This design was run with modified .lib files in place of the original ASAP7 PDK's. Gate delays, capacitances and power were changed (see the excerpt below), so these are not the results of the original ASAP7. The PDK's .lef, .gds and wire RC files are unchanged.

===== src/rtl/pq_pkg.sv =====
// Shared types for the priority-queue core and its downstream display stages.
package pq_pkg;

  // One seven-segment digit code: {3'b0,hex} for a value, all ones for blank.
  typedef logic [6:0] digit_t;

  localparam digit_t DIGIT_BLANK = 7'b1111111;

  // History display FSM: taking an entry, or pacing before the next one.
  typedef enum logic {HD_READY, HD_DWELL} hist_state_t;

endpackage


===== src/rtl/pq_history_display_dwell_timer.sv =====
// Loadable down-counter that stops at zero; used to pace human-readable updates.
module dwell_timer #(
  parameter int unsigned DWELL = 100_000_000,
  localparam int TW = $clog2(DWELL + 1)
) (
  input  logic          clk,
  input  logic          rst,
  input  logic          load,
  input  logic          clr,
  input  logic [TW-1:0] load_val,
  output logic          zero
);

  logic [TW-1:0] count_reg;

  // clr wins over load; otherwise count down until zero and hold there.
  always_ff @(posedge clk or posedge rst) begin
    if (rst) begin
      count_reg <= '0;
    end else if (clr) begin
      count_reg <= '0;
    end else if (load) begin
      count_reg <= load_val;
    end else if (count_reg != '0) begin
      count_reg <= count_reg - 1'b1;
    end
  end

  assign zero = (count_reg == '0);

endmodule


===== src/rtl/pq_history_display.sv =====
// Takes entries removed from the priority queue, keeps the newest DEPTH of them
// as seven-segment digit codes, and paces acceptance with a dwell timer.
module pq_history_display
  import pq_pkg::*;
#(
  parameter int DATA_W = 4,
  parameter int DEPTH  = 4,
  parameter int unsigned DWELL = 100_000_000,
  parameter int CNT_W  = 8
) (
  input  logic                    clk,
  input  logic                    rst,
  input  logic                    pop_valid,
  input  logic [DATA_W-1:0]       pop_data,
  output logic                    pop_ready,
  input  logic                    clear,
  input  logic                    freeze,
  output digit_t [DEPTH-1:0]      dig,
  output logic [CNT_W-1:0]        total_cnt,
  output logic [2:0]              hist_cnt,
  output logic                    busy
);

  localparam int TW = $clog2(DWELL + 1);
  localparam logic [TW-1:0] TIMER_LOAD = TW'(DWELL - 1);
  localparam logic [2:0]    HIST_MAX   = 3'(DEPTH);

  hist_state_t          state_reg;
  logic                 ready_en_reg;
  digit_t [DEPTH-1:0]   hist_reg;
  digit_t [DEPTH-1:0]   hist_next;
  logic [CNT_W-1:0]     total_cnt_reg;
  logic [2:0]           hist_cnt_reg;
  logic                 accept;
  logic                 timer_zero;

  // ready_en_reg keeps pop_ready low on the reset cycle itself; clear blocks
  // a same-cycle accept so the core keeps holding that entry.
  assign pop_ready = (state_reg == HD_READY) && ready_en_reg && !freeze && !clear;
  assign accept    = pop_valid && pop_ready;
  assign busy      = (state_reg == HD_DWELL);

  dwell_timer #(
    .DWELL (DWELL)
  ) u_dwell_timer (
    .clk      (clk),
    .rst      (rst),
    .load     (accept),
    .clr      (clear),
    .load_val (TIMER_LOAD),
    .zero     (timer_zero)
  );

  // Shifted history: newest value enters slot 0, each slot takes its younger neighbour.
  genvar gi;
  generate
    for (gi = 0; gi < DEPTH; gi++) begin : gen_shift
      if (gi == 0) begin : gen_head
        assign hist_next[gi] = digit_t'(pop_data);
      end else begin : gen_tail
        assign hist_next[gi] = hist_reg[gi-1];
      end
    end
  endgenerate

  // State machine: accept moves to DWELL, timer expiry returns to READY.
  always_ff @(posedge clk or posedge rst) begin
    if (rst) begin
      state_reg    <= HD_READY;
      ready_en_reg <= 1'b0;
    end else begin
      ready_en_reg <= 1'b1;
      if (clear) begin
        state_reg <= HD_READY;
      end else begin
        case (state_reg)
          HD_READY: if (accept) state_reg <= HD_DWELL;
          HD_DWELL: if (timer_zero) state_reg <= HD_READY;
          default:  state_reg <= HD_READY;
        endcase
      end
    end
  end

  // History register: blank on reset/clear, shift on accept.
  always_ff @(posedge clk or posedge rst) begin
    if (rst) begin
      hist_reg <= {DEPTH{DIGIT_BLANK}};
    end else if (clear) begin
      hist_reg <= {DEPTH{DIGIT_BLANK}};
    end else if (accept) begin
      hist_reg <= hist_next;
    end
  end

  // Counters: total wraps freely, history count saturates at DEPTH.
  always_ff @(posedge clk or posedge rst) begin
    if (rst) begin
      total_cnt_reg <= '0;
      hist_cnt_reg  <= '0;
    end else if (clear) begin
      total_cnt_reg <= '0;
      hist_cnt_reg  <= '0;
    end else if (accept) begin
      total_cnt_reg <= total_cnt_reg + 1'b1;
      if (hist_cnt_reg != HIST_MAX) begin
        hist_cnt_reg <= hist_cnt_reg + 3'd1;
      end
    end
  end

  assign dig       = hist_reg;
  assign total_cnt = total_cnt_reg;
  assign hist_cnt  = hist_cnt_reg;

endmodule


===== config.mk =====
export PLATFORM = asap7
export DESIGN_NAME = pq_history_display
export DESIGN_NICKNAME = d
export VERILOG_FILES = /design/src/rtl/pq_pkg.sv /design/src/rtl/pq_history_display_dwell_timer.sv /design/src/rtl/pq_history_display.sv
export SDC_FILE = /design/constraint.sdc
export NUM_CORES = 1
export LEC_CHECK = 0
export BUFFER_PORTS_ARGS = -buffer_cell BUFx3_ASAP7_75t_R
export CAP_MARGIN = 25
export CORE_MARGIN = 1.2
export CORE_UTILIZATION = 41
export CORNER = TC
export CTS_CLUSTER_SIZE = 12
export DETAILED_ROUTE_END_ITERATION = 6
export HOLD_SLACK_MARGIN = 5.0
export PLACE_DENSITY = 0.61
export SLEW_MARGIN = 10
export SYNTH_ARGS = -nofsm -noshare
export SYNTH_HDL_FRONTEND = slang
export SYNTH_SLANG_ARGS = --single-unit
export TC_NLDM_LIB_FILES = /design/modified/asap7sc7p5t_AO_RVT_TT_nldm_211120.lib /design/modified/asap7sc7p5t_INVBUF_RVT_TT_nldm_220122.lib /design/modified/asap7sc7p5t_OA_RVT_TT_nldm_211120.lib /design/modified/asap7sc7p5t_SIMPLE_RVT_TT_nldm_211120.lib /design/modified/asap7sc7p5t_SEQ_RVT_TT_nldm_220123.lib

===== constraint.sdc =====
# times in ps, capacitances in fF
create_clock -name clk -period 332 [get_ports clk]
set_clock_uncertainty 10 [all_clocks]
set_input_delay 33.2 -clock clk [delete_from_list [all_inputs] [get_ports clk]]
set_output_delay 33.2 -clock clk [all_outputs]
set_load 1 [all_outputs]

===== asap7_excerpts/config.mk =====
# Some lines of asap7/config.mk
# The design's config.mk overrides what is set with ?=.
export DONT_USE_CELLS          = *x1p*_ASAP7* *xp*_ASAP7*
export DONT_USE_CELLS          += SDF* ICG*
export IO_PLACER_H             ?= M4
export IO_PLACER_V             ?= M5
export PLACE_DENSITY ?= 0.60
export MIN_ROUTING_LAYER       ?= M2
export MIN_CLK_ROUTING_LAYER   ?= M4
export MAX_ROUTING_LAYER       ?= M7

===== asap7_excerpts/tech.lef =====
# Some lines of asap7/lef/asap7_tech_1x_201209.lef
LAYER M1
  TYPE ROUTING ;
  DIRECTION VERTICAL ;
  PITCH 0.036 ;
  WIDTH 0.018 ;
END M1
LAYER M2
  TYPE ROUTING ;
  DIRECTION HORIZONTAL ;
  WIDTH 0.018 ;
  PITCH 0.045 0.036 ;
END M2
LAYER M3
  TYPE ROUTING ;
  DIRECTION VERTICAL ;
  PITCH 0.036 ;
  WIDTH 0.018 ;
END M3
LAYER M4
  TYPE ROUTING ;
  DIRECTION HORIZONTAL ;
  PITCH 0.048 ;
  WIDTH 0.024 ;
END M4
LAYER M5
  TYPE ROUTING ;
  DIRECTION VERTICAL ;
  PITCH 0.048 ;
  WIDTH 0.024 ;
END M5
LAYER M6
  TYPE ROUTING ;
  DIRECTION HORIZONTAL ;
  PITCH 0.064 ;
  WIDTH 0.032 ;
END M6
LAYER M7
  TYPE ROUTING ;
  DIRECTION VERTICAL ;
  PITCH 0.064 ;
  WIDTH 0.032 ;
  TYPE ROUTING ;
  DIRECTION VERTICAL ;
END M7
# Some lines of asap7/lef/asap7sc7p5t_28_R_1x_220121a.lef
SITE asap7sc7p5t
  CLASS CORE ;
  SIZE 0.054 BY 0.270 ;
END asap7sc7p5t

===== asap7_excerpts/setRC.tcl =====
# Some lines of asap7/setRC.tcl
# Resistance in kohm and capacitance in fF, per um of wire. Final timing uses extracted values instead.
set_layer_rc -layer M2 -resistance 4.62311E-02 -capacitance 1.84542E-01
set_layer_rc -layer M3 -resistance 3.63251E-02 -capacitance 1.53955E-01
set_layer_rc -layer M4 -resistance 2.03083E-02 -capacitance 1.89434E-01
set_layer_rc -layer M5 -resistance 1.93005E-02 -capacitance 1.71593E-01
set_layer_rc -layer M6 -resistance 1.18619E-02 -capacitance 1.76146E-01
set_layer_rc -layer M7 -resistance 1.25311E-02 -capacitance 1.47030E-01
set_wire_rc -signal -resistance 3.23151E-02 -capacitance 1.73323E-01
set_wire_rc -clock -resistance 5.13971E-02 -capacitance 1.44549E-01

===== asap7_excerpts/modified/cells.lib =====
/* modified .lib (not the original values) */
/* An excerpt, not the whole library; the values are the modified ones that the flow read. It holds,
   for a selection of cell families, the type with the most total area after synthesis of the first
   run. It also covers part of the worst setup path after layout of the first run. Some of that
   path's arcs have their delay table, with only the index points near the path's slews and loads.
   The other tables are samples, cut to their first index points. Units and nominal conditions, the
   same in each file, are given once. Everything else is left out. */
/* /design/modified/asap7sc7p5t_AO_RVT_TT_nldm_211120.lib (modified) */
library (asap7sc7p5t_AO_RVT_TT_nldm_211120) {
  delay_model : table_lookup;
  capacitive_load_unit (1,ff);
  leakage_power_unit : "1pW";
  time_unit : "1ps";
  voltage_unit : "1V";
  input_threshold_pct_fall : 50;
  input_threshold_pct_rise : 50;
  nom_voltage : 0.7;
  output_threshold_pct_fall : 50;
  output_threshold_pct_rise : 50;
  slew_lower_threshold_pct_fall : 10;
  slew_lower_threshold_pct_rise : 10;
  slew_upper_threshold_pct_fall : 90;
  slew_upper_threshold_pct_rise : 90;
  lu_table_template (delay_template_7x7_x1) {
    variable_1 : input_net_transition;
    variable_2 : total_output_net_capacitance;
  }
  cell (AOI21x1_ASAP7_75t_R) {
    area : 0.11664;
    leakage_power () {
      value : 115.533;
    }
    pin (Y) {
      direction : output;
      function : "(!A1 * !B) + (!A2 * !B)";
      timing () {
        related_pin : "A1";
        timing_sense : negative_unate;
        timing_type : combinational;
        cell_rise (delay_template_7x7_x1) {
          index_1 ("5, 10, 20");
          index_2 ("0.36, 0.72, 1.44");
          values ( \
            "6.25023, 7.4191, 9.66507", \
            "7.20427, 8.36205, 10.6215", \
            "8.62775, 10.0215, 12.5323" \
          );
        }
      }
    }
    pin (A1) {
      direction : input;
      capacitance : 1.53528;
    }
    pin (A2) {
      direction : input;
      capacitance : 1.32934;
    }
    pin (B) {
      direction : input;
      capacitance : 1.56543;
    }
  }
}
/* /design/modified/asap7sc7p5t_INVBUF_RVT_TT_nldm_220122.lib (modified) */
library (asap7sc7p5t_INVBUF_RVT_TT_nldm_211120) {
  lu_table_template (delay_template_7x7_x1) {
    variable_1 : input_net_transition;
    variable_2 : total_output_net_capacitance;
  }
  cell (BUFx2_ASAP7_75t_R) {
    area : 0.0729;
    leakage_power () {
      value : 92.7697;
    }
    pin (Y) {
      direction : output;
      function : "A";
      timing () {
        related_pin : "A";
        timing_sense : positive_unate;
        timing_type : combinational;
        cell_rise (delay_template_7x7_x1) {
          index_1 ("5, 10");
          index_2 ("1.44, 2.88, 5.76");
          values ( \
            "8.56955, 10.2474, 13.2707", \
            "9.4691, 11.1116, 14.1905" \
          );
        }
      }
    }
    pin (A) {
      direction : input;
      capacitance : 0.571679;
    }
  }
  cell (INVx1_ASAP7_75t_R) {
    area : 0.04374;
    leakage_power () {
      value : 47.0661;
    }
    pin (Y) {
      direction : output;
      function : "!A";
      timing () {
        related_pin : "A";
        timing_sense : negative_unate;
        timing_type : combinational;
        cell_rise (delay_template_7x7_x1) {
          index_1 ("5, 10, 20");
          index_2 ("0.72, 1.44, 2.88");
          values ( \
            "5.45665, 7.77459, 12.3046", \
            "6.87249, 9.17656, 13.6772", \
            "9.15863, 12.0622, 16.72" \
          );
        }
      }
    }
    pin (A) {
      direction : input;
      capacitance : 0.694319;
    }
  }
}
/* /design/modified/asap7sc7p5t_OA_RVT_TT_nldm_211120.lib (modified) */
library (asap7sc7p5t_OA_RVT_TT_nldm_211120) {
  lu_table_template (delay_template_7x7_x1) {
    variable_1 : input_net_transition;
    variable_2 : total_output_net_capacitance;
  }
  power_lut_template (power_template_7x7_x1) {
    variable_1 : input_transition_time;
    variable_2 : total_output_net_capacitance;
  }
  cell (OA21x2_ASAP7_75t_R) {
    area : 0.10206;
    leakage_power () {
      value : 170.709;
    }
    pin (Y) {
      direction : output;
      function : "(A1 * B) + (A2 * B)";
      timing () {
        related_pin : "A2";
        timing_sense : positive_unate;
        timing_type : combinational;
        cell_rise (delay_template_7x7_x1) {
          index_1 ("10, 20");
          index_2 ("1.44, 2.88");
          values ( \
            "11.199, 13.0727", \
            "12.7916, 14.6823" \
          );
        }
      }
      internal_power () {
        related_pin : "B";
        when : "(!A1 * A2)";
        rise_power (power_template_7x7_x1) {
          index_1 ("5, 10");
          index_2 ("1.44, 2.88, 5.76");
          values ( \
            "0.121859, 0.127747, 0.133722", \
            "0.119261, 0.124972, 0.131099" \
          );
        }
      }
    }
    pin (A1) {
      direction : input;
      capacitance : 0.782104;
    }
    pin (A2) {
      direction : input;
      capacitance : 0.824696;
    }
    pin (B) {
      direction : input;
      capacitance : 0.807442;
    }
  }
}
/* /design/modified/asap7sc7p5t_SIMPLE_RVT_TT_nldm_211120.lib (modified) */
library (asap7sc7p5t_SIMPLE_RVT_TT_nldm_211120) {
  lu_table_template (delay_template_7x7_x1) {
    variable_1 : input_net_transition;
    variable_2 : total_output_net_capacitance;
  }
  power_lut_template (power_template_7x7_x1) {
    variable_1 : input_transition_time;
    variable_2 : total_output_net_capacitance;
  }
  cell (AND2x2_ASAP7_75t_R) {
    area : 0.08748;
    leakage_power () {
      value : 164.765;
    }
    pin (Y) {
      direction : output;
      function : "(A * B)";
    }
    pin (A) {
      direction : input;
      capacitance : 0.589658;
    }
    pin (B) {
      direction : input;
      capacitance : 0.642113;
    }
  }
  cell (AND3x1_ASAP7_75t_R) {
    area : 0.08748;
    pin (Y) {
      direction : output;
      function : "(A * B * C)";
      timing () {
        related_pin : "A";
        timing_sense : positive_unate;
        timing_type : combinational;
        cell_rise (delay_template_7x7_x1) {
          index_1 ("20, 40, 80");
          index_2 ("5.76, 11.52, 23.04");
          values ( \
            "33.6411, 49.6631, 81.4737", \
            "37.2023, 53.198, 85.0178", \
            "42.0224, 58.2296, 90.0746" \
          );
        }
      }
      timing () {
        related_pin : "C";
        timing_sense : positive_unate;
        timing_type : combinational;
        cell_rise (delay_template_7x7_x1) {
          index_1 ("20, 40, 80");
          index_2 ("0.72, 1.44, 2.88, 5.76");
          values ( \
            "18.2251, 20.8378, 25.3497, 33.6153", \
            "20.2564, 22.9333, 27.5129, 35.8184", \
            "23.3675, 26.1005, 30.7653, 39.2402" \
          );
        }
      }
    }
    pin (A) {
      direction : input;
      capacitance : 0.719501;
    }
    pin (B) {
      direction : input;
      capacitance : 0.674678;
    }
    pin (C) {
      direction : input;
      capacitance : 0.673794;
    }
  }
  cell (AND3x2_ASAP7_75t_R) {
    area : 0.10206;
    pin (Y) {
      direction : output;
      function : "(A * B * C)";
      timing () {
        related_pin : "A";
        timing_sense : positive_unate;
        timing_type : combinational;
        cell_rise (delay_template_7x7_x1) {
          index_1 ("40, 80");
          index_2 ("5.76, 11.52");
          values ( \
            "33.6062, 42.2459", \
            "39.678, 48.493" \
          );
        }
      }
    }
    pin (A) {
      direction : input;
      capacitance : 0.720359;
    }
    pin (B) {
      direction : input;
      capacitance : 0.671982;
    }
    pin (C) {
      direction : input;
      capacitance : 0.712619;
    }
  }
  cell (NAND2x1_ASAP7_75t_R) {
    area : 0.08748;
    leakage_power () {
      value : 98.5343;
    }
    pin (Y) {
      direction : output;
      function : "(!A) + (!B)";
      timing () {
        related_pin : "A";
        timing_sense : negative_unate;
        timing_type : combinational;
        cell_rise (delay_template_7x7_x1) {
          index_1 ("5, 10");
          index_2 ("0.72, 1.44, 2.88");
          values ( \
            "7.78283, 10.006, 14.3421", \
            "9.06937, 11.3655, 15.6871" \
          );
        }
      }
    }
    pin (A) {
      direction : input;
      capacitance : 1.11891;
    }
    pin (B) {
      direction : input;
      capacitance : 1.11907;
    }
  }
  cell (NOR2x1_ASAP7_75t_R) {
    area : 0.08748;
    leakage_power () {
      value : 57.444;
    }
    pin (Y) {
      direction : output;
      function : "(!A * !B)";
      timing () {
        related_pin : "A";
        timing_sense : negative_unate;
        timing_type : combinational;
        cell_rise (delay_template_7x7_x1) {
          index_1 ("5, 10, 20");
          index_2 ("0.72, 1.44, 2.88");
          values ( \
            "6.36236, 8.28569, 12.0747", \
            "7.39311, 9.33163, 13.1403", \
            "9.02966, 11.1867, 15.0158" \
          );
        }
      }
    }
    pin (A) {
      direction : input;
      capacitance : 1.36185;
    }
    pin (B) {
      direction : input;
      capacitance : 1.38336;
    }
  }
  cell (OR3x1_ASAP7_75t_R) {
    area : 0.08748;
    leakage_power () {
      value : 57.2962;
    }
    pin (Y) {
      direction : output;
      function : "(A) + (B) + (C)";
      timing () {
        related_pin : "A";
        timing_sense : positive_unate;
        timing_type : combinational;
        cell_rise (delay_template_7x7_x1) {
          index_1 ("5, 10, 20");
          index_2 ("0.72, 1.44, 2.88");
          values ( \
            "9.84548, 12.1101, 16.4137", \
            "11.0855, 13.3458, 17.6563", \
            "13.213, 15.4788, 19.794" \
          );
        }
      }
      internal_power () {
        related_pin : "C";
        rise_power (power_template_7x7_x1) {
          index_1 ("5, 10, 20");
          index_2 ("0.72, 1.44, 2.88");
          values ( \
            "0.0569931, 0.0593776, 0.0614349", \
            "0.0548917, 0.0572319, 0.0596626", \
            "0.0527045, 0.0545344, 0.0565342" \
          );
        }
      }
    }
    pin (A) {
      direction : input;
      capacitance : 0.857688;
    }
    pin (B) {
      direction : input;
      capacitance : 0.80194;
    }
    pin (C) {
      direction : input;
      capacitance : 0.802355;
    }
  }
  cell (TIEHIx1_ASAP7_75t_R) {
    area : 0.04374;
    leakage_power () {
      value : 0.613783;
    }
    pin (H) {
      direction : output;
      function : "1";
    }
  }
  cell (XNOR2x2_ASAP7_75t_R) {
    area : 0.16038;
    leakage_power () {
      value : 156.114;
    }
    pin (Y) {
      direction : output;
      function : "(A * B) + (!A * !B)";
      timing () {
        related_pin : "A";
        timing_sense : positive_unate;
        timing_type : combinational;
        when : "B";
        cell_rise (delay_template_7x7_x1) {
          index_1 ("5, 10, 20");
          index_2 ("1.44, 2.88");
          values ( \
            "14.5237, 16.9748", \
            "15.2894, 17.7402", \
            "16.7805, 19.2231" \
          );
        }
      }
    }
    pin (A) {
      direction : input;
      capacitance : 1.46871;
    }
    pin (B) {
      direction : input;
      capacitance : 1.41993;
    }
  }
}
/* /design/modified/asap7sc7p5t_SEQ_RVT_TT_nldm_220123.lib (modified) */
library (asap7sc7p5t_SEQ_RVT_TT_nldm_220123) {
  lu_table_template (delay_template_7x7) {
    variable_1 : input_net_transition;
    variable_2 : total_output_net_capacitance;
  }
  power_lut_template (passive_power_template_7x1) {
    variable_1 : input_transition_time;
  }
  cell (DFFASRHQNx1_ASAP7_75t_R) {
    area : 0.37908;
    leakage_power () {
      value : 239.501;
    }
    pin (QN) {
      direction : output;
      function : "IQN";
      timing () {
        related_pin : "CLK";
        timing_sense : non_unate;
        timing_type : rising_edge;
        cell_rise (delay_template_7x7) {
          index_1 ("5, 10, 20");
          index_2 ("2.88, 5.76, 11.52");
          values ( \
            "51.3513, 62.4959, 81.6757", \
            "52.717, 63.8623, 83.0424", \
            "55.3742, 66.5156, 85.7118" \
          );
        }
      }
    }
    pin (CLK) {
      direction : input;
      capacitance : 0.527705;
      internal_power () {
        when : "(!D * !RESETN * !SETN * !QN)";
        rise_power (passive_power_template_7x1) {
          index_1 ("5, 10, 20");
          values ( \
            "0.173559, 0.17167, 0.168498" \
          );
        }
      }
    }
    pin (D) {
      direction : input;
      capacitance : 0.640314;
    }
    pin (RESETN) {
      direction : input;
      capacitance : 0.843361;
    }
    pin (SETN) {
      direction : input;
      capacitance : 1.23057;
    }
    ff (IQN,IQNN) {
      clear : "!SETN";
      clocked_on : "CLK";
      next_state : "!D";
      preset : "!RESETN";
    }
  }
}

Results with the modified .lib:
; Use of the excerpt's cells after synthesis of the first run
[synth_cells_by_type]
columns = lib_cell, count, area_um2
row1 = DFFASRHQNx1, 60, 22.745
row2 = OA21x2, 33, 3.368
row3 = OR3x1, 28, 2.449
row4 = AND2x2, 22, 1.925
row5 = INVx1, 41, 1.793
row6 = AND3x1, 20, 1.750
row7 = XNOR2x2, 9, 1.443
row8 = BUFx2, 18, 1.312
row9 = AOI21x1, 10, 1.166
row10 = NAND2x1, 8, 0.700
row11 = AND3x2, 4, 0.408
row12 = NOR2x1, 4, 0.350
row13 = TIEHIx1, 1, 0.044
row14 = types not in the excerpt (20), 70, 8.413
row15 = all cells, 328, 47.866

; Cell delays on the worst setup path of the routed design of the first run
; Extracted parasitics: loads include the wires, and delays are computed at the effective capacitance, not at the whole load.
[layout_launch]
kind = flip-flop to flip-flop
launch_clk_at_ps = 30.2
[layout_arcs]
columns = lib_cell, pins, edges, input_wire_delay_ps, in_slew_ps, load_cap_fF, cell_delay_ps
row1 = DFFASRHQNx1, CLK to QN, rise to rise, 0.0, 11.6, 5.05, 61.2
row2 = AND3x2, A to Y, rise to rise, 0.4, 47.3, 11.23, 42.0
row3 = AND3x1, A to Y, rise to rise, 2.2, 42.4, 8.22, 44.0
row4 = AND3x1, C to Y, rise to rise, 0.6, 56.1, 2.90, 28.7
row5 = AND3x1, C to Y, rise to rise, 0.3, 22.8, 0.87, 19.0
row6 = OA21x2, A2 to Y, rise to rise, 0.1, 11.0, 0.72, 10.4
[layout_path_end]
t_arrival_ps = 239.2
t_required_ps = 338.5
path_slack_ps = 99.3

Results with the modified .lib:
==> run metrics, run 1 <==
Vias per Instance=6.47; hold_sp=pop_data[1]; Seq/Total Area, Yosys=between 40% and 50%; IO buf count=just under 50; full die area=between 150 and 200 um^2; outcome=finished, final reports clean; Worst-Margin Slew=175 ps; design area=around 57 um^2; Slowest cell on crit path=DFFASRHQNx1; Crit path top cell by count=AND3x1; Clock transition at path regs=13 ps; Final Slew Violations=0; fmax=about 4.3 GHz; Resize count post-CTS=0; setup TNS=0 ps; Initial DRT Pass Iterations=4; final worst path period share=between 70 and 80%; startpoint types=register; commonest non-fill, non-tap cell in the layout=TIEHIx1; via count=roughly 3300; RSZ-0062 raised after global routing=false; dominant cell type by area after synthesis=DFFASRHQNx1; PwrDens=between 10000 and 15000 nW/um^2; IO Count=50; CP peak stage delay=between 60 and 70 ps; die width=between 10 and 15 um; leakage power=39.1 nW; Core Area=approximately 110 um^2; vias in the first global route=just over 3000; depth of the CTS H-tree=3; DRC=0; Syn Area/Cell=0.146 um^2; Crit path arrival time=between 200 and 250 ps; max-cap violation count=0; total track usage=6.50%; M3 routed WL=426 um; Final Power=~0.79 mW; Worst EP required=approximately 340 ps; largest family of logic cells by synthesized area=simple AND/OR/NAND/NOR gates; Hold/Removal Path Class=in -> reg; Syn Inst Count=about 330; critical-path maximum fanout=12; initial core utilization=around 42%; Non-Filler Instances=between 500 and 600; max reg flops=27; RR Endpoint=u_dwell_timer.count_reg[12]; share of layout cells above drive strength 1=37.8%; setup bufs post-CTS=0; xor and xnor fraction of the mapped netlist area=under 10%; Post-Place Cell Area=55.0 um^2; maximum vdd drop=~6.0 mV; M2 Wirelength=roughly 350 um; synth top area cells=DFFASRHQNx1 48%, OA21x2 7.0%, OR3x1 5.1%, AND2x2 4.0%, INVx1 3.7%; # clock sinks=60; CP Cell Sequence=AND3x2 -> AND3x1 -> AND3x1 -> AND3x1 -> OA21x2; CP top delay family=simple AND/OR/NAND/NOR gates; synth warn=1; final hold vios=0; Root Driver=BUFx4; hold path depth=3; Worst R2R Setup Slack=between 90 and 100 ps; R2R depth=5; post-synthesis adder-cell area fraction=0%; row count=39; Top FF cell, synth=DFFASRHQNx1; CTS Buf Count=9; final setup fails=0; synthesized area=between 40 and 50 um^2; hold worst-path end=dig[1]; relative slew slack=between 40% and 50%; Die Height=13.2 um; CTS tree=done; min Tclk post-route=roughly 230 ps; Routed Wire Length=~900 um; first-pass GRT wire length=between 1000 and 1500 um; placed cells=about 490; diode count=0; reg2reg start=u_dwell_timer.count_reg[0]; area share of the largest cell type after synthesis=between 40% and 50%; grt total ovfl=0; M4 WL post-DR=between 70 and 80 um; clock buffer depth=2; pin count of the biggest net entering global routing=36; DR WL/cell=roughly 1.7 um; layout net count=440; HPWL after detailed placement=620 um; buffer and inverter count on the worst path=0; DRT iter0 DRCs=roughly 110; simple-gate area share of the yosys netlist=a little over a quarter; Routed Antenna Nets=0; Layout Area Growth over Synthesis=19.0%; placer congestion estimate=0.563; worst skew pair latency=~31 ps; post-synthesis compound-gate area fraction=a little over an eighth; crit end category=register; Netlist cell types=33; commonest non-fill, non-tap cells in the layout=61 x TIEHIx1, 60 x DFFASRHQNx1, 53 x BUFx3, 40 x INVx1, 33 x OA21x2; Seq cells post-synth=60; Post-synth ARST share=100%; critical path class=reg -> reg
[how the worst max path moves through the flow]
stage	startpoint	to	cells past startpoint
2_1_floorplan	rst	dig[0]	1
3_3_place_gp	clear	u_dwell_timer.count_reg[17]	7
3_5_place_dp	clear	u_dwell_timer.count_reg[24]	6
4_1_cts	u_dwell_timer.count_reg[0]	u_dwell_timer.count_reg[12]	5
5_1_grt	u_dwell_timer.count_reg[0]	u_dwell_timer.count_reg[12]	5
6_report	u_dwell_timer.count_reg[0]	u_dwell_timer.count_reg[12]	5
[synthesized netlist by cell type (5+ instances only)]
| cell type | count |
|---|---|
| DFFASRHQNx1 | 60 |
| INVx1 | 41 |
| OA21x2 | 33 |
| OR3x1 | 28 |
| AND2x2 | 22 |
| AND3x1 | 20 |
| BUFx2 | 18 |
| AND4x1 | 13 |
| AOI21x1 | 10 |
| XNOR2x2 | 9 |
| NAND2x1 | 8 |
| AO21x1 | 7 |
| OR2x2 | 5 |
[metal layers]
| layer | global-route usage [%] | vias to the layer above | share of wire, % |
|---|---|---|---|
| M2 | 14.8 | 1861 | 39 |
| M5 | 3.02 | 0 | 4.5 |
| M6 | 0 | 0 | 0 |
| M1 | - | 1248 | - |
| M7 | 0 | - | 0 |
| M3 | 11.9 | 173 | 48 |
| M4 | 2.35 | 43 | 8.5 |
[worst min-delay path, stage by stage]
cell	delay (ps)
BUFx2	7
BUFx3	7
OA21x2	11
[stage by stage]
step / util (%) / hold WS, ps / worst slack (ps)
finish: 50.3 / 7.07 / 99.3
global route: 50.3 / 5.01 / 93.6
CTS: 50.3 / 6.70 / 100
detailed placement: 48.6 / 33.3 / 93.9
global placement: 48.6 / 33.1 / 98.8
floorplan: - / 25.8 / 63.7
[final cells by class]
| type | count | area [um^2] |
|---|---|---|
| clock inverters | 6 | 0.467 |
| tie cells | 61 | 2.67 |
| flip-flops and latches | 60 | 22.7 |
| multi-input cells | 197 | 20.8 |
| inverters | 43 | 1.92 |
| clock buffers | 10 | 1.04 |
| well taps | 78 | 2.27 |
| repair buffers | 59 | 5.07 |
| fillers | 604 | 56.2 |
[power by group]
group | internal [mW] | switching, mW | leakage [nW] | total (mW)
logic | 0.189 | 0.248 | 29.4 | 0.437
registers | 0.148 | 0.0721 | 8.37 | 0.220
clock network | 0.0368 | 0.0940 | 1.29 | 0.131
[logic make-up after synthesis]
| logic type | after synthesis |
|---|---|
| DFF | 60 |
| other | 1 |
| xor gates and xnor gates | 12 |
| AOI/OAI and AO/OA | 60 |
| buffers and inverters | 70 |
| and+or+nand+nor | 125 |
[repair_timing]
action | in CTS | in global routing
hold buffers | 5 | 1
setup endpoints to repair | 0 | 0
hold endpoints to repair | 5 | 1
(Power assumes the default switching activity.)
==> run 2: changes to the inputs <==
Settings changed: ABC_AREA from default to 1, PLACE_DENSITY 0.61 to 0.6.
Clock period 332 ps to 220 ps, I/O delays scaled along.
Results with the modified .lib:
==> run 2 against run 1 <==
Effect of this change: wire length increased by 13%; design area increased by 13%; flip-flop and latch count unchanged; critical endpoint is now u_dwell_timer.count_reg[3]; largest cell class is now multi-input gates.
==> run metrics, run 2 <==
CTS Buf Count=9 (unchanged); fmax=4.78 GHz (+11%); M2 Wirelength=417 um (+18%); area share of the largest cell type after synthesis=44.1% (-3.4 points); synth warn=1 (unchanged); critical-path maximum fanout=15 (+3); total track usage=7.34% (+0.84 points); commonest non-fill, non-tap cell in the layout=BUFx3; worst skew pair latency=31 ps (about the same); hold slack=6.46 ps (-0.612 ps); final worst path period share=95.1% (+25 points); diode count=0 (unchanged); synth top area cells=DFFASRHQNx1 44%, NOR2x1 7.5%, NAND2x1 6.1%, OA22x2 5.4%, AND3x1 4.7%; DRC=0 (unchanged); outcome=finished, final reports clean; Non-Filler Instances=592 (+15%); maximum vdd drop=12.0 mV (+100%); leakage power=42.9 nW (+9.9%); Routed Wire Length=1020 um (+13%); Seq/Total Area, Yosys=44.1% (-3.4 points); fin worst setup slack=10.9 ps (-88.4 ps); IO buf count=49 (unchanged); most instantiated cells after synthesis=60 x DFFASRHQNx1, 44 x NOR2x1, 41 x INVx1; min Tclk post-route=209 ps (-23.6 ps); final hold vios=0 (unchanged); CP peak stage delay=63 ps (+2 ps); Syn Area/Cell=0.143 um^2 (-2.1%); count leader, synth=DFFASRHQNx1; layout net count=516 (+17%); grt total ovfl=0 (unchanged); RSZ-0062 raised after global routing=false; DR WL/cell=1.72 um (-1.5%); final setup fails=0 (unchanged); Die Height=13.6 um (+3.1%); dominant cell type by area after synthesis=DFFASRHQNx1; Worst-Margin Slew=95.3 ps (-79.2 ps); setup TNS=0 ps (unchanged); Post-synth ARST share=100% (unchanged); Seq cells post-synth=60 (unchanged); Crit path arrival time=215 ps (-25 ps); PwrDens=21000 nW/um^2 (+52%); Vias per Instance=6.10 (-5.7%); startpoint types=register; Initial DRT Pass Iterations=3 (-1); full die area=185 um^2 (+6.3%); Slowest cell on crit path=DFFASRHQNx1; vias in the first global route=3440 (+12%); synthesized area=51.6 um^2 (+7.8%); buffer and inverter count on the worst path=1 (+1); Top FF cell, synth=DFFASRHQNx1; M4 WL post-DR=74 um (-2.6%); setup bufs post-CTS=0 (unchanged); Final Power=1.35 mW (+72%); M3 routed WL=481 um (+13%); pin count of the biggest net entering global routing=61 (+69%); multi-input logic area=25.3 um^2 (+22%); Hold/Removal Path Class=in -> reg; Syn Inst Count=361 (+10%); DP Worst Slack=15.8 ps (-78.1 ps); max reg flops=27 (unchanged); row count=40 (+2.6%); Root Driver=BUFx4; # clock sinks=60 (unchanged); Netlist cell types=27 (-18%); CP Cell Sequence=NAND2x2 -> NOR2x1 -> NAND2x1 -> NOR2x2 -> NAND3x2 -> OAI21x1 -> BUFx6f -> NOR2x2; commonest non-fill, non-tap cells in the layout=76 x BUFx3, 61 x TIEHIx1, 60 x DFFASRHQNx1, 44 x NOR2x1, 40 x INVx1; first-pass GRT wire length=1690 um (+13%); crit end category=register; FF/Latch Area=22.7 um^2 (unchanged); HPWL after detailed placement=746 um (+20%); relative slew slack=70.2% (+25 points); CP top delay family=simple AND/OR/NAND/NOR gates; share of layout cells above drive strength 1=40.2% (+2.4 points); placer congestion estimate=0.564 (+0.14%); Layout Area Growth over Synthesis=25.1%; via count=3613 (+8.7%); IO Count=50 (unchanged); max-cap violation count=0 (unchanged); CTS tree=done; DRT iter0 DRCs=76 (-29%); placed cells=560 (+14%); depth of the CTS H-tree=3 (unchanged); initial core utilization=42.9% (+0.64 points); Routed Antenna Nets=0 (unchanged); Worst EP required=225 ps (-113 ps); clock buffer depth=2 (unchanged); Crit path top cell by count=NOR2x2; Final Slew Violations=0 (unchanged); critical path class=reg -> reg; Core Area=120 um^2 (+6.2%); die width=13.6 um (+3.1%); Clock transition at path regs=12 ps (about the same); number of fill cells=681 (+13%)
-- run 2: cell type report --
cell class                 count  area share [%]
multi-input combinational    238            39.2
sequential                    60            35.3
timing repair buffer          94            12.6
tie                           61            4.14
tap                           80            3.62
inverter                      43            2.98
clock buffer                  12            1.83
clock inverter                 4           0.452
-- run 2: worst paths after layout --
path	to	slack, ps	cells past startpoint	start
setup / recovery	u_dwell_timer.count_reg[3]	11	8	u_dwell_timer.count_reg[15]
hold / removal	total_cnt[3]	6	4	clear
setup reg to reg	u_dwell_timer.count_reg[3]	11	8	u_dwell_timer.count_reg[15]
hold reg to reg	dig[23]	41	2	dig[23]
max in group asynchronous	dig[0]	139	5	rst
min in group asynchronous	u_dwell_timer.count_reg[25]	7	5	rst
-- run 2: worst reg2reg max path: stages (launching register included) --
cell and delay [ps]:
DFFASRHQNx1 63, NAND2x2 21, NOR2x1 12, NAND2x1 15, NOR2x2 16, NAND3x2 15
OAI21x1 7, BUFx6f 14, NOR2x2 20
-- run 2: kinds of logic (layout without fill, tap and decap cells) --
logic type,after synthesis,in the layout,share of synthesized area (%)
flops,60,60,44.1
xor+xnor,2,2,0.622
other cells,1,61,0.0848
buf+inv,62,153,6.84
simple gates,165,165,32.1
compound gates,71,71,16.3
-- run 2: where the power goes --
| part | switching [mW] | internal (mW) |
|---|---|---|
| Sequential | 0.0516 | 0.211 |
| Clock | 0.133 | 0.0583 |
| Combinational | 0.593 | 0.306 |
| Total | 0.778 | 0.576 |
-- run 2: what timing repair did --
action	in CTS	in global routing
endpoints found under the hold margin	69	0
hold buffers	16	0
gates resized for setup	0	0
-- run 2: metrics by stage --
| step | instance area, um^2 | utilization [%] |
|---|---|---|
| 6_report | 64.5 | 53.7 |
| 5_1_grt | 64.5 | 53.7 |
| 4_1_cts | 64.5 | 53.7 |
| 3_5_place_dp | 61.9 | 51.5 |
| 3_3_place_gp | 61.9 | 51.5 |
| 2_1_floorplan | 54.2 | - |
-- run 2: metal layers --
| layer | part of all wire, % | track usage, % | vias to the layer above |
|---|---|---|---|
| M1 | - | - | 1400 |
| M2 | 41 | 17.4 | 2007 |
| M3 | 47 | 13.6 | 157 |
| M4 | 7.3 | 2.26 | 47 |
| M5 | 3.9 | 3.08 | 2 |
| M6 | 0.20 | 0 | 0 |
| M7 | 0 | 0 | - |
==> run 3: changes to the inputs <==
Settings changed: CELL_PAD_IN_SITES_DETAIL_PLACEMENT from default to 0, CELL_PAD_IN_SITES_GLOBAL_PLACEMENT from default to 2, CTS_BUF_LIST from default to BUFx2_ASAP7_75t_R, PLACE_DENSITY 0.6 to 0.83, SETUP_SLACK_MARGIN from default to 10.0.
Results with the modified .lib:
==> run 3 against run 2 <==
Effect of this change: via count rose by 0.19%; flip-flop and latch count is the same; sequential share of layout area decreased by 0.095 points; global-route usage shrank 0.16 points; largest power group unchanged; clock power down 13%; critical path depth unchanged; count of clock-buffer cells in the layout fell by 1; wire length is 0.69% lower; critical path type unchanged; fmax rose by 3.7%; register-to-register slack improved by 8 ps.
==> run metrics, run 3 (synthesized netlist as in run 2, its figures left out) <==
placed cells=556 (-0.71%); DR WL/cell=1.69 um (-1.7%); HPWL after detailed placement=731 um (-2.0%); CTS tree=done; Layout Area Growth over Synthesis=25.4%; Worst-Margin Slew=98.6 ps (+3.28 ps); final hold vios=0 (unchanged); clock network fraction of design power=12.5% (-1.6 points); via count=3620 (+0.19%); Routed Wire Length=1010 um (-0.69%); R2R depth=8 (unchanged); cell internal pwr=0.555 mW (-3.6%); Routed Antenna Nets=0 (unchanged); layout net count=522 (+1.2%); sw frac=58.4% (+0.98 points); relative slew slack=69.2% (-1.0 points); crit end category=register; initial core utilization=42.9% (unchanged); Sequential Power Share=19.6% (+0.2 points); leakage power=43.0 nW (+0.23%); startpoint types=register; # clock sinks=60 (unchanged); Non-Filler Instances=598 (+1.0%); Vias per Instance=6.05 (-0.81%); Initial DRT Pass Iterations=4 (+1); placer congestion estimate=0.560 (-0.64%); M4 WL post-DR=68 um (-8.1%); critical path class=reg -> reg; Core Area=120 um^2 (unchanged); share of layout cells above drive strength 1=40.9% (+0.69 points); maximum vdd drop=10.6 mV (-11%); grt total ovfl=0 (unchanged); IO Count=50 (unchanged); Hold/Removal Path Class=in -> async; Root Driver=BUFx2; clock buffer depth=2 (unchanged); final setup fails=0 (unchanged); M2 Wirelength=436 um (+4.6%); RSZ-0062 raised after global routing=false; min Tclk post-route=202 ps (-7.54 ps); setup TNS=0 ps (unchanged); row count=40 (unchanged); worst skew pair latency=31 ps (about the same); die width=13.6 um (unchanged); full die area=185 um^2 (unchanged); critical-path maximum fanout=10 (-5); pin count of the biggest net entering global routing=61 (unchanged); PwrDens=20700 nW/um^2 (-1.6%); DRC=0 (unchanged); CTS Buf Count=9 (unchanged); final worst path period share=91.6% (-3.4 points); IO buf count=49 (unchanged); diode count=0 (unchanged); commonest non-fill, non-tap cell in the layout=BUFx3; outcome=finished, final reports clean; max reg flops=27 (unchanged); combinational share of power=67.9% (+1.5 points); Switch Pwr=0.781 mW (+0.35%); Clock transition at path regs=18 ps (+6 ps); M3 routed WL=467 um (-2.9%); Final Slew Violations=0 (unchanged); depth of the CTS H-tree=3 (unchanged); Worst EP required=226 ps (about the same); total track usage=7.18% (-0.16 points); Crit path arrival time=208 ps (-7 ps); first-pass GRT wire length=1650 um (-2.2%); commonest non-fill, non-tap cells in the layout=80 x BUFx3, 61 x TIEHIx1, 60 x DFFASRHQNx1, 44 x NOR2x1, 40 x INVx1; vias in the first global route=3344 (-2.8%); DRT iter0 DRCs=34 (-55%); fmax=4.96 GHz (+3.7%); Die Height=13.6 um (unchanged); max-cap violation count=0 (unchanged)
## run 3: cell types whose count changed in the layout (fill, tap and decap cells not counted)
cell and change:
INVx5 -1, BUFx4f -1, INVx3 -1, INVx4 +2, INVx2 +1, BUFx3 +4
BUFx2 +11, BUFx4 -9
## run 3: worst paths after layout
| check | startpoint | to | slack [ps] |
|---|---|---|---|
| worst max register to register | u_dwell_timer.count_reg[5] | u_dwell_timer.count_reg[1] | 18 |
| worst min-delay path | rst | u_dwell_timer.count_reg[18] | 9 |
| max in group asynchronous | rst | dig[2] | 132 |
| worst min register to register | dig[0] | dig[7] | 40 |
| worst max-delay path | u_dwell_timer.count_reg[5] | u_dwell_timer.count_reg[1] | 18 |
| min in group clk | pop_data[1] | dig[1] | 11 |
## run 3: through the flow
| stage | total power [mW] | hold WS [ps] | setup slack, ps | area [um^2] | util, % |
|---|---|---|---|---|---|
| 3_5_place_dp | 1.15 | 22.1 | 18.9 | 61.5 | 51.2 |
| 2_1_floorplan | 1.04 | 14.6 | 12.3 | 54.2 | - |
| 4_1_cts | 1.33 | 5.29 | 16.2 | 63.9 | 53.2 |
| 5_1_grt | 1.40 | 5.79 | 10.3 | 64.7 | 53.8 |
| 3_3_place_gp | 1.15 | 22.0 | 21.5 | 61.5 | 51.2 |
| 6_report | 1.34 | 8.71 | 18.4 | 64.7 | 53.8 |
## run 3: area by class of cell
class	count	area, um^2
fillers	674	55.4
multi-input cells	238	25.3
flip-flops and latches	60	22.7
repair buffers	100	8.60
tie cells	61	2.67
well taps	80	2.33
inverters	43	1.92
clock buffers	11	0.802
clock inverters	5	0.350
## run 3: per-layer routing
metal / global-route usage (%) / up-vias / part of all wire, %
M6: 0 / 0 / 0
M3: 13.0 / 161 / 46
M4: 2.83 / 38 / 6.7
M7: 0 / - / 0
M2: 17.2 / 2008 / 43
M5: 2.52 / 0 / 3.6
M1: - / 1413 / -
## run 3: what timing repair did
action                                 in CTS  in global routing
endpoints found under the hold margin      69                  5
setup buffers                               0                  8
hold buffers                               17                  1
setup endpoints to repair                   0                  6
resized for setup                           0                  0
## run 3: worst max-delay path, stage by stage, from the launching register on
cell and delay, ps:
DFFASRHQNx1 61, NAND2x1 17, NOR2x1 16, NAND2x2 15
NOR2x2 16, NAND3x2 14, OAI21x1 8, BUFx6f 15
NOR2x2 8
## run 3: power groups by stage
stage	clock, mW	sequential [mW]	combinational, mW
final	0.167	0.262	0.907
after global routing	0.185	0.265	0.949
after CTS	0.172	0.271	0.882
after detailed placement	0	0.275	0.876
after global placement	0	0.274	0.874
after floorplan	0	0.297	0.740
